### src/rtl/mem_port_arbiter_pkg.sv
// Shared types and constants for the memory-port arbiter: FSM states,
// request-source encoding and the line-offset helper.
package mem_port_arbiter_pkg;

  localparam int DEF_WORD_SIZE = 32;
  localparam int DEF_LINE_SIZE = 128;

  typedef enum logic [1:0] {
    ARB_IDLE  = 2'd0,
    ARB_ISSUE = 2'd1,
    ARB_WAIT  = 2'd2
  } arb_state_t;

  typedef enum logic {
    SRC_I = 1'b0,
    SRC_D = 1'b1
  } src_t;

  // Number of byte-offset bits inside one cache line.
  function automatic int line_off_w(input int line_bits);
    return $clog2(line_bits / 8);
  endfunction

endpackage

### src/rtl/mem_port_arbiter_if.sv
// Cache-side and memory-side signals of the memory-port arbiter.
// slave is the arbiter's view; master is the view of the core and memory model.
interface mem_port_arbiter_if
  import mem_port_arbiter_pkg::*;
#(
  parameter int WORD_SIZE = DEF_WORD_SIZE,
  parameter int LINE_SIZE = DEF_LINE_SIZE
);
  logic                 i_read;
  logic [WORD_SIZE-1:0] i_addr;
  logic                 i_res;
  logic [WORD_SIZE-1:0] i_res_addr;
  logic [LINE_SIZE-1:0] i_res_data;
  logic                 d_read;
  logic [WORD_SIZE-1:0] d_addr;
  logic                 d_res;
  logic [WORD_SIZE-1:0] d_res_addr;
  logic [LINE_SIZE-1:0] d_res_data;
  logic                 d_wenable;
  logic [WORD_SIZE-1:0] d_w_addr;
  logic [LINE_SIZE-1:0] d_w_data;
  logic                 d_w_full;
  logic                 mem_req;
  logic [WORD_SIZE-1:0] mem_req_addr;
  logic                 mem_write;
  logic [WORD_SIZE-1:0] mem_write_addr;
  logic [LINE_SIZE-1:0] mem_write_data;
  logic                 mem_res;
  logic [WORD_SIZE-1:0] mem_res_addr;
  logic [LINE_SIZE-1:0] mem_res_data;

  modport slave (
    input  i_read, i_addr, d_read, d_addr, d_wenable, d_w_addr, d_w_data,
           mem_res, mem_res_addr, mem_res_data,
    output i_res, i_res_addr, i_res_data, d_res, d_res_addr, d_res_data,
           d_w_full, mem_req, mem_req_addr, mem_write, mem_write_addr,
           mem_write_data
  );

  modport master (
    output i_read, i_addr, d_read, d_addr, d_wenable, d_w_addr, d_w_data,
           mem_res, mem_res_addr, mem_res_data,
    input  i_res, i_res_addr, i_res_data, d_res, d_res_addr, d_res_data,
           d_w_full, mem_req, mem_req_addr, mem_write, mem_write_addr,
           mem_write_data
  );

endinterface

### src/rtl/mem_wb_fifo.sv
// Synchronous posted-write FIFO; DEPTH must be a power of two so the
// pointers wrap naturally. full is registered, empty derives from count.
module mem_wb_fifo #(
  parameter int WIDTH = 160,
  parameter int DEPTH = 2
) (
  input  logic                   clk,
  input  logic                   rst,
  input  logic                   push,
  input  logic                   pop,
  input  logic [WIDTH-1:0]       wdata,
  output logic [WIDTH-1:0]       rdata,
  output logic                   full,
  output logic                   empty,
  output logic [$clog2(DEPTH):0] count
);
  localparam int AW = $clog2(DEPTH);
  localparam int CW = AW + 1;

  logic [WIDTH-1:0] mem [DEPTH];
  logic [AW-1:0]    wr_ptr;
  logic [AW-1:0]    rd_ptr;
  logic             do_push;
  logic             do_pop;
  logic [CW-1:0]    count_next;

  assign empty      = (count == '0);
  assign do_pop     = pop && !empty;
  // A push into a full FIFO is still safe when the head leaves in the same cycle.
  assign do_push    = push && (!full || do_pop);
  assign count_next = count + CW'(do_push) - CW'(do_pop);
  assign rdata      = mem[rd_ptr];

  always_ff @(posedge clk or posedge rst) begin
    if (rst) begin
      wr_ptr <= '0;
      rd_ptr <= '0;
      count  <= '0;
      full   <= 1'b0;
    end else begin
      if (do_push) wr_ptr <= wr_ptr + AW'(1);
      if (do_pop)  rd_ptr <= rd_ptr + AW'(1);
      count <= count_next;
      full  <= (count_next == CW'(DEPTH));
    end
  end

  always_ff @(posedge clk) begin
    if (do_push) mem[wr_ptr] <= wdata;
  end

endmodule

### src/rtl/mem_port_arbiter.sv
// Shares one memory port between I-cache refills, D-cache refills and posted
// D-cache line writes, with a single memory read outstanding at a time.
module mem_port_arbiter
  import mem_port_arbiter_pkg::*;
#(
  parameter int WORD_SIZE = DEF_WORD_SIZE,
  parameter int LINE_SIZE = DEF_LINE_SIZE,
  parameter int WB_DEPTH  = 2
) (
  input  logic              clk,
  input  logic              rst,
  mem_port_arbiter_if.slave bus
);
  localparam int OFF_W = line_off_w(LINE_SIZE);
  localparam int CNT_W = $clog2(WB_DEPTH) + 1;
  localparam logic [WORD_SIZE-1:0] ALIGN_MASK = {WORD_SIZE{1'b1}} << OFF_W;

  function automatic logic [WORD_SIZE-1:0] align(input logic [WORD_SIZE-1:0] a);
    return a & ALIGN_MASK;
  endfunction

  arb_state_t state;
  src_t       rr;
  src_t       rd_src;
  src_t       grant_src;
  logic       i_pend;
  logic       d_pend;
  logic       iss_write;
  logic       resp_hit;
  logic [WORD_SIZE-1:0] i_addr_q;
  logic [WORD_SIZE-1:0] d_addr_q;

  logic                           wb_pop;
  logic                           wb_full;
  logic                           wb_empty;
  logic [CNT_W-1:0]               wb_count;
  logic [WORD_SIZE+LINE_SIZE-1:0] wb_head;

  mem_wb_fifo #(
    .WIDTH (WORD_SIZE + LINE_SIZE),
    .DEPTH (WB_DEPTH)
  ) u_wb_fifo (
    .clk   (clk),
    .rst   (rst),
    .push  (bus.d_wenable),
    .pop   (wb_pop),
    .wdata ({align(bus.d_w_addr), bus.d_w_data}),
    .rdata (wb_head),
    .full  (wb_full),
    .empty (wb_empty),
    .count (wb_count)
  );

  assign bus.d_w_full = wb_full;
  assign wb_pop       = (state == ARB_IDLE) && !wb_empty;
  assign resp_hit     = (state == ARB_WAIT) && bus.mem_res &&
                        (align(bus.mem_res_addr) == bus.mem_req_addr);

  // Round-robin only decides a tie; a lone requester wins outright.
  always_comb begin
    grant_src = SRC_I;
    if (i_pend && d_pend) grant_src = rr;
    else if (d_pend)      grant_src = SRC_D;
  end

  always_ff @(posedge clk or posedge rst) begin
    if (rst) begin
      state              <= ARB_IDLE;
      rr                 <= SRC_I;
      rd_src             <= SRC_I;
      i_pend             <= 1'b0;
      d_pend             <= 1'b0;
      iss_write          <= 1'b0;
      i_addr_q           <= '0;
      d_addr_q           <= '0;
      bus.i_res          <= 1'b0;
      bus.i_res_addr     <= '0;
      bus.i_res_data     <= '0;
      bus.d_res          <= 1'b0;
      bus.d_res_addr     <= '0;
      bus.d_res_data     <= '0;
      bus.mem_req        <= 1'b0;
      bus.mem_req_addr   <= '0;
      bus.mem_write      <= 1'b0;
      bus.mem_write_addr <= '0;
      bus.mem_write_data <= '0;
    end else begin
      bus.i_res     <= 1'b0;
      bus.d_res     <= 1'b0;
      bus.mem_req   <= 1'b0;
      bus.mem_write <= 1'b0;

      if (bus.i_read && !i_pend) begin
        i_pend   <= 1'b1;
        i_addr_q <= align(bus.i_addr);
      end
      if (bus.d_read && !d_pend) begin
        d_pend   <= 1'b1;
        d_addr_q <= align(bus.d_addr);
      end

      case (state)
        ARB_IDLE: begin
          // Posted writes drain first so a later D-read sees memory up to date.
          if (wb_count != '0) begin
            bus.mem_write      <= 1'b1;
            bus.mem_write_addr <= wb_head[WORD_SIZE+LINE_SIZE-1:LINE_SIZE];
            bus.mem_write_data <= wb_head[LINE_SIZE-1:0];
            iss_write          <= 1'b1;
            state              <= ARB_ISSUE;
          end else if (i_pend || d_pend) begin
            bus.mem_req      <= 1'b1;
            bus.mem_req_addr <= (grant_src == SRC_I) ? i_addr_q : d_addr_q;
            rd_src           <= grant_src;
            iss_write        <= 1'b0;
            state            <= ARB_ISSUE;
            if (i_pend && d_pend) rr <= (rr == SRC_I) ? SRC_D : SRC_I;
          end
        end
        ARB_ISSUE: state <= iss_write ? ARB_IDLE : ARB_WAIT;
        ARB_WAIT: begin
          if (resp_hit) begin
            if (rd_src == SRC_I) begin
              bus.i_res      <= 1'b1;
              bus.i_res_addr <= align(bus.mem_res_addr);
              bus.i_res_data <= bus.mem_res_data;
              i_pend         <= 1'b0;
            end else begin
              bus.d_res      <= 1'b1;
              bus.d_res_addr <= align(bus.mem_res_addr);
              bus.d_res_data <= bus.mem_res_data;
              d_pend         <= 1'b0;
            end
            state <= ARB_IDLE;
          end
        end
        default: state <= ARB_IDLE;
      endcase
    end
  end

endmodule

### src/flat_wrapper.sv
// flat-port wrapper written by rule: the top's interface ports become plain ports
module mem_port_arbiter_flat import mem_port_arbiter_pkg::*;
#(
  parameter int WORD_SIZE = DEF_WORD_SIZE,
  parameter int LINE_SIZE = DEF_LINE_SIZE,
  parameter int WB_DEPTH  = 2
)
  (clk, rst, bus_i_read, bus_i_addr, bus_d_read, bus_d_addr, bus_d_wenable, bus_d_w_addr, bus_d_w_data, bus_mem_res, bus_mem_res_addr, bus_mem_res_data, bus_i_res, bus_i_res_addr, bus_i_res_data, bus_d_res, bus_d_res_addr, bus_d_res_data, bus_d_w_full, bus_mem_req, bus_mem_req_addr, bus_mem_write, bus_mem_write_addr, bus_mem_write_data);
  mem_port_arbiter_if #(.WORD_SIZE(WORD_SIZE), .LINE_SIZE(LINE_SIZE)) bus_i ();
  input  logic clk;
  input  logic rst;
  input wire logic [$bits(bus_i.i_read)-1:0] bus_i_read;
  input wire logic [$bits(bus_i.i_addr)-1:0] bus_i_addr;
  input wire logic [$bits(bus_i.d_read)-1:0] bus_d_read;
  input wire logic [$bits(bus_i.d_addr)-1:0] bus_d_addr;
  input wire logic [$bits(bus_i.d_wenable)-1:0] bus_d_wenable;
  input wire logic [$bits(bus_i.d_w_addr)-1:0] bus_d_w_addr;
  input wire logic [$bits(bus_i.d_w_data)-1:0] bus_d_w_data;
  input wire logic [$bits(bus_i.mem_res)-1:0] bus_mem_res;
  input wire logic [$bits(bus_i.mem_res_addr)-1:0] bus_mem_res_addr;
  input wire logic [$bits(bus_i.mem_res_data)-1:0] bus_mem_res_data;
  output wire logic [$bits(bus_i.i_res)-1:0] bus_i_res;
  output wire logic [$bits(bus_i.i_res_addr)-1:0] bus_i_res_addr;
  output wire logic [$bits(bus_i.i_res_data)-1:0] bus_i_res_data;
  output wire logic [$bits(bus_i.d_res)-1:0] bus_d_res;
  output wire logic [$bits(bus_i.d_res_addr)-1:0] bus_d_res_addr;
  output wire logic [$bits(bus_i.d_res_data)-1:0] bus_d_res_data;
  output wire logic [$bits(bus_i.d_w_full)-1:0] bus_d_w_full;
  output wire logic [$bits(bus_i.mem_req)-1:0] bus_mem_req;
  output wire logic [$bits(bus_i.mem_req_addr)-1:0] bus_mem_req_addr;
  output wire logic [$bits(bus_i.mem_write)-1:0] bus_mem_write;
  output wire logic [$bits(bus_i.mem_write_addr)-1:0] bus_mem_write_addr;
  output wire logic [$bits(bus_i.mem_write_data)-1:0] bus_mem_write_data;
  assign bus_i.i_read = bus_i_read;
  assign bus_i.i_addr = bus_i_addr;
  assign bus_i.d_read = bus_d_read;
  assign bus_i.d_addr = bus_d_addr;
  assign bus_i.d_wenable = bus_d_wenable;
  assign bus_i.d_w_addr = bus_d_w_addr;
  assign bus_i.d_w_data = bus_d_w_data;
  assign bus_i.mem_res = bus_mem_res;
  assign bus_i.mem_res_addr = bus_mem_res_addr;
  assign bus_i.mem_res_data = bus_mem_res_data;
  assign bus_i_res = bus_i.i_res;
  assign bus_i_res_addr = bus_i.i_res_addr;
  assign bus_i_res_data = bus_i.i_res_data;
  assign bus_d_res = bus_i.d_res;
  assign bus_d_res_addr = bus_i.d_res_addr;
  assign bus_d_res_data = bus_i.d_res_data;
  assign bus_d_w_full = bus_i.d_w_full;
  assign bus_mem_req = bus_i.mem_req;
  assign bus_mem_req_addr = bus_i.mem_req_addr;
  assign bus_mem_write = bus_i.mem_write;
  assign bus_mem_write_addr = bus_i.mem_write_addr;
  assign bus_mem_write_data = bus_i.mem_write_data;
  mem_port_arbiter #(.WORD_SIZE(WORD_SIZE), .LINE_SIZE(LINE_SIZE), .WB_DEPTH(WB_DEPTH)) u_core (.clk(clk), .rst(rst), .bus(bus_i));
endmodule
### config.mk
export PLATFORM = asap7
export DESIGN_NAME = mem_port_arbiter_flat
export DESIGN_NICKNAME = d
export VERILOG_FILES = /design/src/rtl/mem_port_arbiter_pkg.sv /design/src/rtl/mem_port_arbiter_if.sv /design/src/rtl/mem_wb_fifo.sv /design/src/rtl/mem_port_arbiter.sv /design/src/flat_wrapper.sv
export SDC_FILE = /design/constraint.sdc
export NUM_CORES = 1
export LEC_CHECK = 0
export ABC_AREA = 1
export BUFFER_PORTS_ARGS = -buffer_cell BUFx2_ASAP7_75t_R
export CORE_MARGIN = 2
export CORE_UTILIZATION = 57
export CORNER = BC
export DETAILED_ROUTE_END_ITERATION = 8
export HOLD_SLACK_MARGIN = 6.0
export PLACE_DENSITY = 0.82
export SLEW_MARGIN = 15
export SYNTH_ARGS = -nofsm -noshare
export SYNTH_HDL_FRONTEND = slang
export SYNTH_SLANG_ARGS = --single-unit
export TNS_END_PERCENT = 1
### constraint.sdc
# times in ps, capacitances in fF
create_clock -name clk -period 1750 [get_ports clk]
set_input_delay 262.5 -clock clk [delete_from_list [all_inputs] [get_ports clk]]
set_output_delay 262.5 -clock clk [all_outputs]
set_load 1 [all_outputs]
# Yosys cells after proc, flatten, opt, wreduce, memory -nomap -nowiden
# Memory sizes are Yosys's and may differ from the RTL's. A register that Yosys moved wholly into a read port is not among the register bits.
# Cells that the tools add are included.
# classes
n_addsub,4
n_eq_ne,6
mux,32
n_bitwise,2
reduce_logical,25
# ops
operator,count
$eq 32x32->1,1
$mux 32,1
$mux 1,26
$reduce_and 3->1,3
$logic_and 1x1->1,8
$mux 2,4
$pmux 2 s3,1
$reduce_and 2->1,3
$eq 2x2->1 const B,2
$logic_not 1->1,4
$logic_not 2->1,2
$reduce_and 4->1,1
$reduce_bool 2->1,2
$ne 3x3->1 const B,1
$add 1x1->1 const B,2
$add 2x1->2,1
$eq 2x1->1 const B,1
$logic_or 1x1->1,2
$ne 2x1->1 const B,1
$not 1->1,2
$sub 2x1->2,1
# word_totals
regBits,448
ramBits,312
input_bits,390
out_inout_bits,517
wordCells,92
mem_count,1
# memory_table
memory,words,width,read_ports,rd_ports_with_merged_regs,wr,line_no,source
u_core.u_wb_fifo.mem,2,156,1,1,1,mem_wb_fifo.sv:20,logic [WIDTH-1:0] mem [DEPTH];

# Logic depth before layout (Yosys ltp)
# Gate-level depths: netlist of the first run.
# logic_depth
word_depth,9
ltp_mapped,12
depth_no_buf,10

# By module
# Synthesis of the first run repeated with hierarchy kept, for this count alone.
# unflattened
cells_unflattened,4846
area_unflattened_um2,699.301
# modules_own_cells
mod,instances,cells_each,area_per_inst_um2,seq_area_each_um2
mem_port_arbiter,1,2932,455.086,214.938
mem_wb_fifo,1,1914,244.215,95.207

# Worst setup path after synthesis of the first run
# No wires, ideal clock.
# synth_timing
kind,input port to flip-flop
from,input bus_mem_res_addr[10]
to,register u_core.bus.i_res_data[62] (netlist name)
setup_ps,15.0
t_arrival_ps,425.7
t_required_ps,1735.0
slack_ps,1309.4
path_stages,12
n_path_buf,3
path_cell_list,BUFx4f -> XNOR2x2 -> INVx1 -> NAND2x1 -> NOR2x1 -> NAND2x1 -> NOR2x1 -> NAND2x2 -> BUFx6f -> BUFx3 -> OAI21x1 -> NAND2x2
# synth_between
elab_chain_cells,3
# synth_rtl
item,line_no,source
from (decl),flat_wrapper.sv:20,input wire logic [$bits(bus_i.mem_res_addr)-1:0] bus_mem_res_addr;
$eq 32x32->1,mem_port_arbiter.sv:57,(align(bus.mem_res_addr) == bus.mem_req_addr);
$logic_and 1x1->1,mem_port_arbiter.sv:56,assign resp_hit = (state == ARB_WAIT) && bus.mem_res &&
$reduce_and 3->1 (no source line),-,
# No other way between the ends.
# A chain may end at the register's enable or synchronous reset.

# Final worst setup path of the first run
# layout_timing
from,input bus_mem_res_addr[26]
to,register u_core.bus.i_res_data[33] (netlist name)
# layout_between
elab_chain_cells,3
# layout_rtl
item,line_no
$eq 32x32->1,mem_port_arbiter.sv:57
$logic_and 1x1->1,mem_port_arbiter.sv:56
$reduce_and 3->1 (no source line),-
# No other way between the ends.

==> flow_summary_export.csv, run 1 <==
group,metric,value,unit
run_status,status,"complete, but fails checks",
run_status,violations,"max-slew violations",
cts,cts_hold_buf,0,
global_route,grt_use_total,13.2,%
hold_path,min_path_cells,1,
cts,cts_setup_buffers,0,
global_route,grt_pass1_vias,38161,
route,m2_length,4880,microns
sta,finalMaxSlewViolations,6,
floorplanning,coreArea,1110,sq um
sta,rsz0062_at_grt,"false",
route,wire_per_inst,2.73,microns
layout,fin_cells,5902,
route,drtIter0Drc,1226,
place,placed_area,713,sq um
route,m3WireLength,7170,microns
route,top_layer_used,"M6",
sta,fmax,1.55,GHz
worst_setup_path,cp_max_fo,67,
cts,clk_pin_slew_worst_paths,15,ps
route,postRouteAntennaNets,0,
cts,clk_latency,84,ps
sta,timing.final.crit_share,36.9,%
cts,ctsResizeCount,0,
route,via_per_inst,7.41,
route,wirelength,16100,microns
layout,num_antenna_cells,0,
place,dpl.hpwl,11600,microns
floorplanning,fp.dieArea,1410,sq um
worst_setup_path,start_kind,"input pin",
pwr,power_density,3330,nW/um^2
worst_setup_path,required,1821,ps
layout,postLayoutCellArea,736,sq um
sta,finalSetupViolCount,0,
floorplanning,rows,123,
logic_synthesis,ys.flop_type,"DFFASRHQNx1",
global_route,grt_pass1_wl,23200,microns
cts,clkSinkCount,880,
logic_synthesis,syn_area,643,sq um
cts,cts_made_buffers,46,
logic_synthesis,ys_seq_area_share,47.6,%
place,place.gp.congestion,0.607,
logic_synthesis,async_reset_ff_share,64.5,%
logic_synthesis,synth-seq-cells,880,
logic_synthesis,avgSynthCellArea,0.147,sq um
worst_setup_path,reg2reg_depth,10,
route,dr.pass1.iters,6,
cts,root_buffer,"BUFx8",
layout,finish.utilization,66.1,%
route,m4WireLength,2940,microns
logic_synthesis,synth_top_area_cell,"DFFASRHQNx1",
cts,cts_max_level,2,
flow_run,drv_cap,0,
floorplanning,die_y,37.6,microns
logic_synthesis,yosys_warnings,2,
logic_synthesis,synthCells,4362,
layout,syn2layout_area_growth,14.5,%
cts,cts_tree,"built",
place,pre_cts_slack,1090,ps
sta,slew_headroom,-1.61,%
sta,holdWs,39.9,ps
logic_synthesis,synthDominantCellAreaShare,33.5,%
floorplanning,io_pins,907,
logic_synthesis,synth_common_cells,"711 x INVx1, 583 x NAND2x1, 568 x DFFASRHQNx1",
layout,nNetsFinal,5948,
hold_path,min_path_type,"flip-flop to flip-flop",
layout,drive_gt1_share,27.8,%
sta,layout_min_cycle_time,646,ps
sta,setup_tns,0,ps
route,drc,0,
global_route,grt-ovfl-total,0,
worst_setup_path,critPathKind,"input pin to flip-flop",
pwr,finalPower,2.45,mW
sta,skew,11.3,ps
place,dpl.cell_count,5808,
pwr,peakVddDrop,0.00170,V
global_route,grt_max_degree,159,
worst_setup_path,crit_path_end_kind,"flip-flop",
worst_setup_path,arrival,718,ps
sta,hold_violations,0,
logic_synthesis,synth.area.top_cells,"DFFASRHQNx1 33%, DFFHQNx1 14%, NAND2x1 7.9%",
cts,clk_path_buf_depth,3,
sta,worst_pin_slew,325,ps
place,io_buffers,874,
floorplanning,die_w,37.6,microns
logic_synthesis,synthMostInstantiatedCell,"INVx1",
floorplanning,initial_core_util,57.8,%
route,vias,43750,
pwr,leakage,412,nW
sta,setup_ws,1104,ps
logic_synthesis,synth_cell_types,35,
-- area by class of cell --
| class | count | area [sq um] |
|---|---|---|
| inverters | 711 | 31.2 |
| multi-input cells | 2411 | 272 |
| clock buffers | 70 | 18.2 |
| repair buffers | 924 | 71.8 |
| fillers | 5507 | 377 |
| well taps | 308 | 8.98 |
| flip-flops and latches | 880 | 306 |
| clock inverters | 14 | 2.01 |
| tie cells | 584 | 25.5 |
-- placed cells by master, fill, tap and decap left out, types with 7 or more instances in the layout --
cell / instances
BUFx2: 880
INVx1: 707
NAND2x1: 582
DFFASRHQNx1: 568
TIEHIx1: 568
AO21x1: 398
OAI21x1: 314
DFFHQNx1: 312
NAND3x1: 236
AND3x1: 160
OA21x2: 159
OA211x2: 156
NOR2x1: 124
NAND2x2: 83
NAND3x2: 80
BUFx16f: 52
OAI22x1: 33
XOR2x2: 25
BUFx6f: 23
XNOR2x2: 22
BUFx3: 17
TIELOx1: 16
BUFx8: 11
INVx3: 9
AND2x2: 8
AO22x1: 7
-- final timing paths --
path                                             start                             to  slack, ps
hold reg to reg                       u_core.iss_write               u_core.iss_write         40
setup / recovery                  bus_mem_res_addr[26]      u_core.bus.i_res_data[33]       1104
min in group asynchronous                          rst  u_core.bus.mem_write_data[52]        200
setup reg to reg           u_core.bus.mem_req_addr[25]      u_core.bus.i_res_data[33]       1230
max in group asynchronous                          rst       u_core.bus.i_res_data[9]       1196
hold / removal                        u_core.iss_write               u_core.iss_write         40
-- kinds of logic (layout without fill, tap and decap cells) --
family	after synthesis	after routing	share of synthesized area, %
xor gates and xnor gates	50	50	1.25
buffers and inverters	1069	1719	10.1
and+or+nand+nor	1285	1285	23.5
AOI/OAI and AO/OA	1076	1076	17.6
other	2	584	0.0136
DFF	880	880	47.6
-- sequential cells by signal, indices dropped and copies added (netlist names), 28 cells and up --
| name | flops |
|---|---|
| u_core.i_addr_q | 28 |
| u_core.bus.d_res_data | 128 |
| u_core.u_wb_fifo.mem | 312 |
| u_core.bus.d_res_addr | 28 |
| u_core.bus.mem_write_data | 128 |
| u_core.d_addr_q | 28 |
| u_core.bus.mem_write_addr | 28 |
| u_core.bus.mem_req_addr | 28 |
| u_core.bus.i_res_addr | 28 |
| u_core.bus.i_res_data | 128 |
-- power by group --
group | total (mW) | internal [mW] | switching [mW]
combinational | 0.844 | 0.409 | 0.434
sequential | 1.04 | 0.919 | 0.117
clock | 0.573 | 0.298 | 0.275
total | 2.45 | 1.63 | 0.826
-- worst max-delay path, stage by stage --
cell and delay (ps):
BUFx2 22, NOR2x1 17, NOR2x1 13, NAND2x1 12, NOR3x1 13, NAND2x1 17
NOR2x2 61, BUFx6f 49, BUFx3 77, NAND3x1 34, NAND2x1 9
-- routing by layer --
layer	vias up	GRT usage, %
M1	15546	-
M2	23943	28.0
M3	3616	24.4
M4	629	7.64
M5	16	5.33
M6	0	0
M7	-	0
Power figures use the tool's default switching activity.
==> run 2: changes to the inputs <==
Settings changed: CORE_UTILIZATION 57 to 52, PLACE_DENSITY 0.82 to 0.79.
Clock period 1750 ps to 540 ps, I/O delays scaled along.
==> flow_summary_export.csv, run 2 (synthesized netlist as in run 1, its figures left out) <==
group,metric,value,unit
layout,multi_input_area,272,sq um
layout,largest_register_ffs,312,
worst_setup_path,critPathKind,"flip-flop to flip-flop",
hold_path,min_path_type,"input pin to flip-flop",
route,wirelength,16600,microns
sta,rsz0062_at_grt,"false",
place,pre_cts_slack,179,ps
run_status,status,"completed",
floorplanning,io_pins,907,
floorplanning,coreArea,1220,sq um
route,wire_per_inst,2.73,microns
pwr,pwr-share-clk,23.8,%
layout,layout_common_cells,"1008 x BUFx2, 707 x INVx1, 582 x NAND2x1, 568 x DFFASRHQNx1, 568 x TIEHIx1",
global_route,grt_pass1_vias,39197,
sta,finalMaxSlewViolations,0,
sta,timing.final.crit_share,68.8,%
layout,layout_commonest_cell,"BUFx2",
route,drc,0,
pwr,power_density,10700,nW/um^2
pwr,p_switching,2.73,mW
worst_setup_path,required,609,ps
cts,ctsResizeCount,0,
route,dr.pass1.iters,6,
cts,clk_pin_slew_worst_paths,20,ps
sta,worst_pin_slew,271,ps
layout,num_antenna_cells,0,
global_route,grt_use_total,12.5,%
layout,drive_gt1_share,29.7,%
sta,layout_min_cycle_time,371,ps
flow_run,drv_cap,0,
place,dpl.cell_count,5856,
pwr,p_int,5.31,mW
cts,root_buffer,"BUFx8",
route,m4WireLength,2950,microns
layout,top_register,"u_core.u_wb_fifo.mem",
cts,clk_path_buf_depth,3,
pwr,switching_share,33.9,%
layout,syn2layout_area_growth,16.6,%
sta,hold_violations,0,
pwr,leakage,421,nW
layout,nNetsFinal,6103,
layout,fillCellCount,5905,
place,io_buffers,874,
route,vias,44522,
sta,slew_headroom,15.2,%
place,place.gp.congestion,0.603,
place,dpl.hpwl,12100,microns
floorplanning,die_y,39.2,microns
floorplanning,die_w,39.2,microns
global_route,grt_pass1_wl,24000,microns
pwr,combinationalPowerShare,34.4,%
global_route,grt_max_degree,146,
sta,setup_tns,0,ps
route,via_per_inst,7.33,
sta,finalSetupViolCount,0,
sta,skew,11.6,ps
layout,regArea,306,sq um
route,m2_length,5190,microns
sta,holdWs,11.9,ps
cts,clk_latency,84,ps
cts,cts_made_buffers,46,
pwr,peakVddDrop,0.00524,V
layout,fin_cells,6074,
worst_setup_path,cp_max_fo,51,
route,m3WireLength,7420,microns
cts,cts_max_level,2,
place,placed_area,718,sq um
worst_setup_path,arrival,440,ps
floorplanning,rows,129,
route,drtIter0Drc,1302,
worst_setup_path,start_kind,"flip-flop",
route,postRouteAntennaNets,0,
floorplanning,initial_core_util,52.6,%
layout,postLayoutCellArea,750,sq um
pwr,finalPower,8.04,mW
floorplanning,fp.dieArea,1530,sq um
pwr,power.share.sequential,41.8,%
layout,finish.utilization,61.3,%
worst_setup_path,crit_path_end_kind,"flip-flop",
cts,cts_tree,"built",
sta,setup_ws,169,ps
sta,fmax,2.69,GHz
cts,clkSinkCount,880,
global_route,grt-ovfl-total,0,
run 2: critical path, cell delays in order (launching register included):
cell and delay (ps):
DFFASRHQNx1 59, NAND2x1 30, NOR2x2 15, OA21x2 42, NAND2x2 101, BUFx3 46, OA21x2 25
run 2: final timing paths:
path	startpoint	endpoint	slack (ps)	cells past startpoint
worst max register to register	u_core.state[0]	u_core.u_wb_fifo.mem[0][85]	169	6
max in group asynchronous	rst	u_core.bus.mem_write_data[41]	339	5
worst min register to register	u_core.iss_write	u_core.iss_write	41	1
min in group asynchronous	rst	u_core.bus.mem_write_data[114]	18	3
worst min-delay path	bus_d_w_data[123]	u_core.u_wb_fifo.mem[0][123]	12	2
worst max-delay path	u_core.state[0]	u_core.u_wb_fifo.mem[0][85]	169	6
run 2: metal layers:
metal	vias up	GRT usage, %
M1	15856	-
M2	24352	27.2
M3	3709	23.4
M4	601	7.02
M5	4	4.14
M6	0	0
M7	-	0
run 2: power by group through the flow:
stage	Sequential, mW	Combinational [mW]	Clock, mW
global route	3.39	2.90	1.99
detailed placement	3.42	2.70	0
finish	3.36	2.77	1.91
global placement	3.41	2.68	0
floorplan	3.36	2.23	0
CTS	3.36	2.74	1.92
run 2: layout make-up:
class	instances	area share, %
multi-input cells	2411	36.3
well taps	323	1.26
clock buffers	70	2.44
repair buffers	1079	11.1
flip-flops and latches	880	40.8
clock inverters	16	0.457
tie cells	584	3.41
inverters	711	4.18
run 2: repair_timing:
item | in CTS | in global routing
hold buffers | 125 | 3
setup buffers | 0 | 0
hold endpoints to repair | 125 | 9
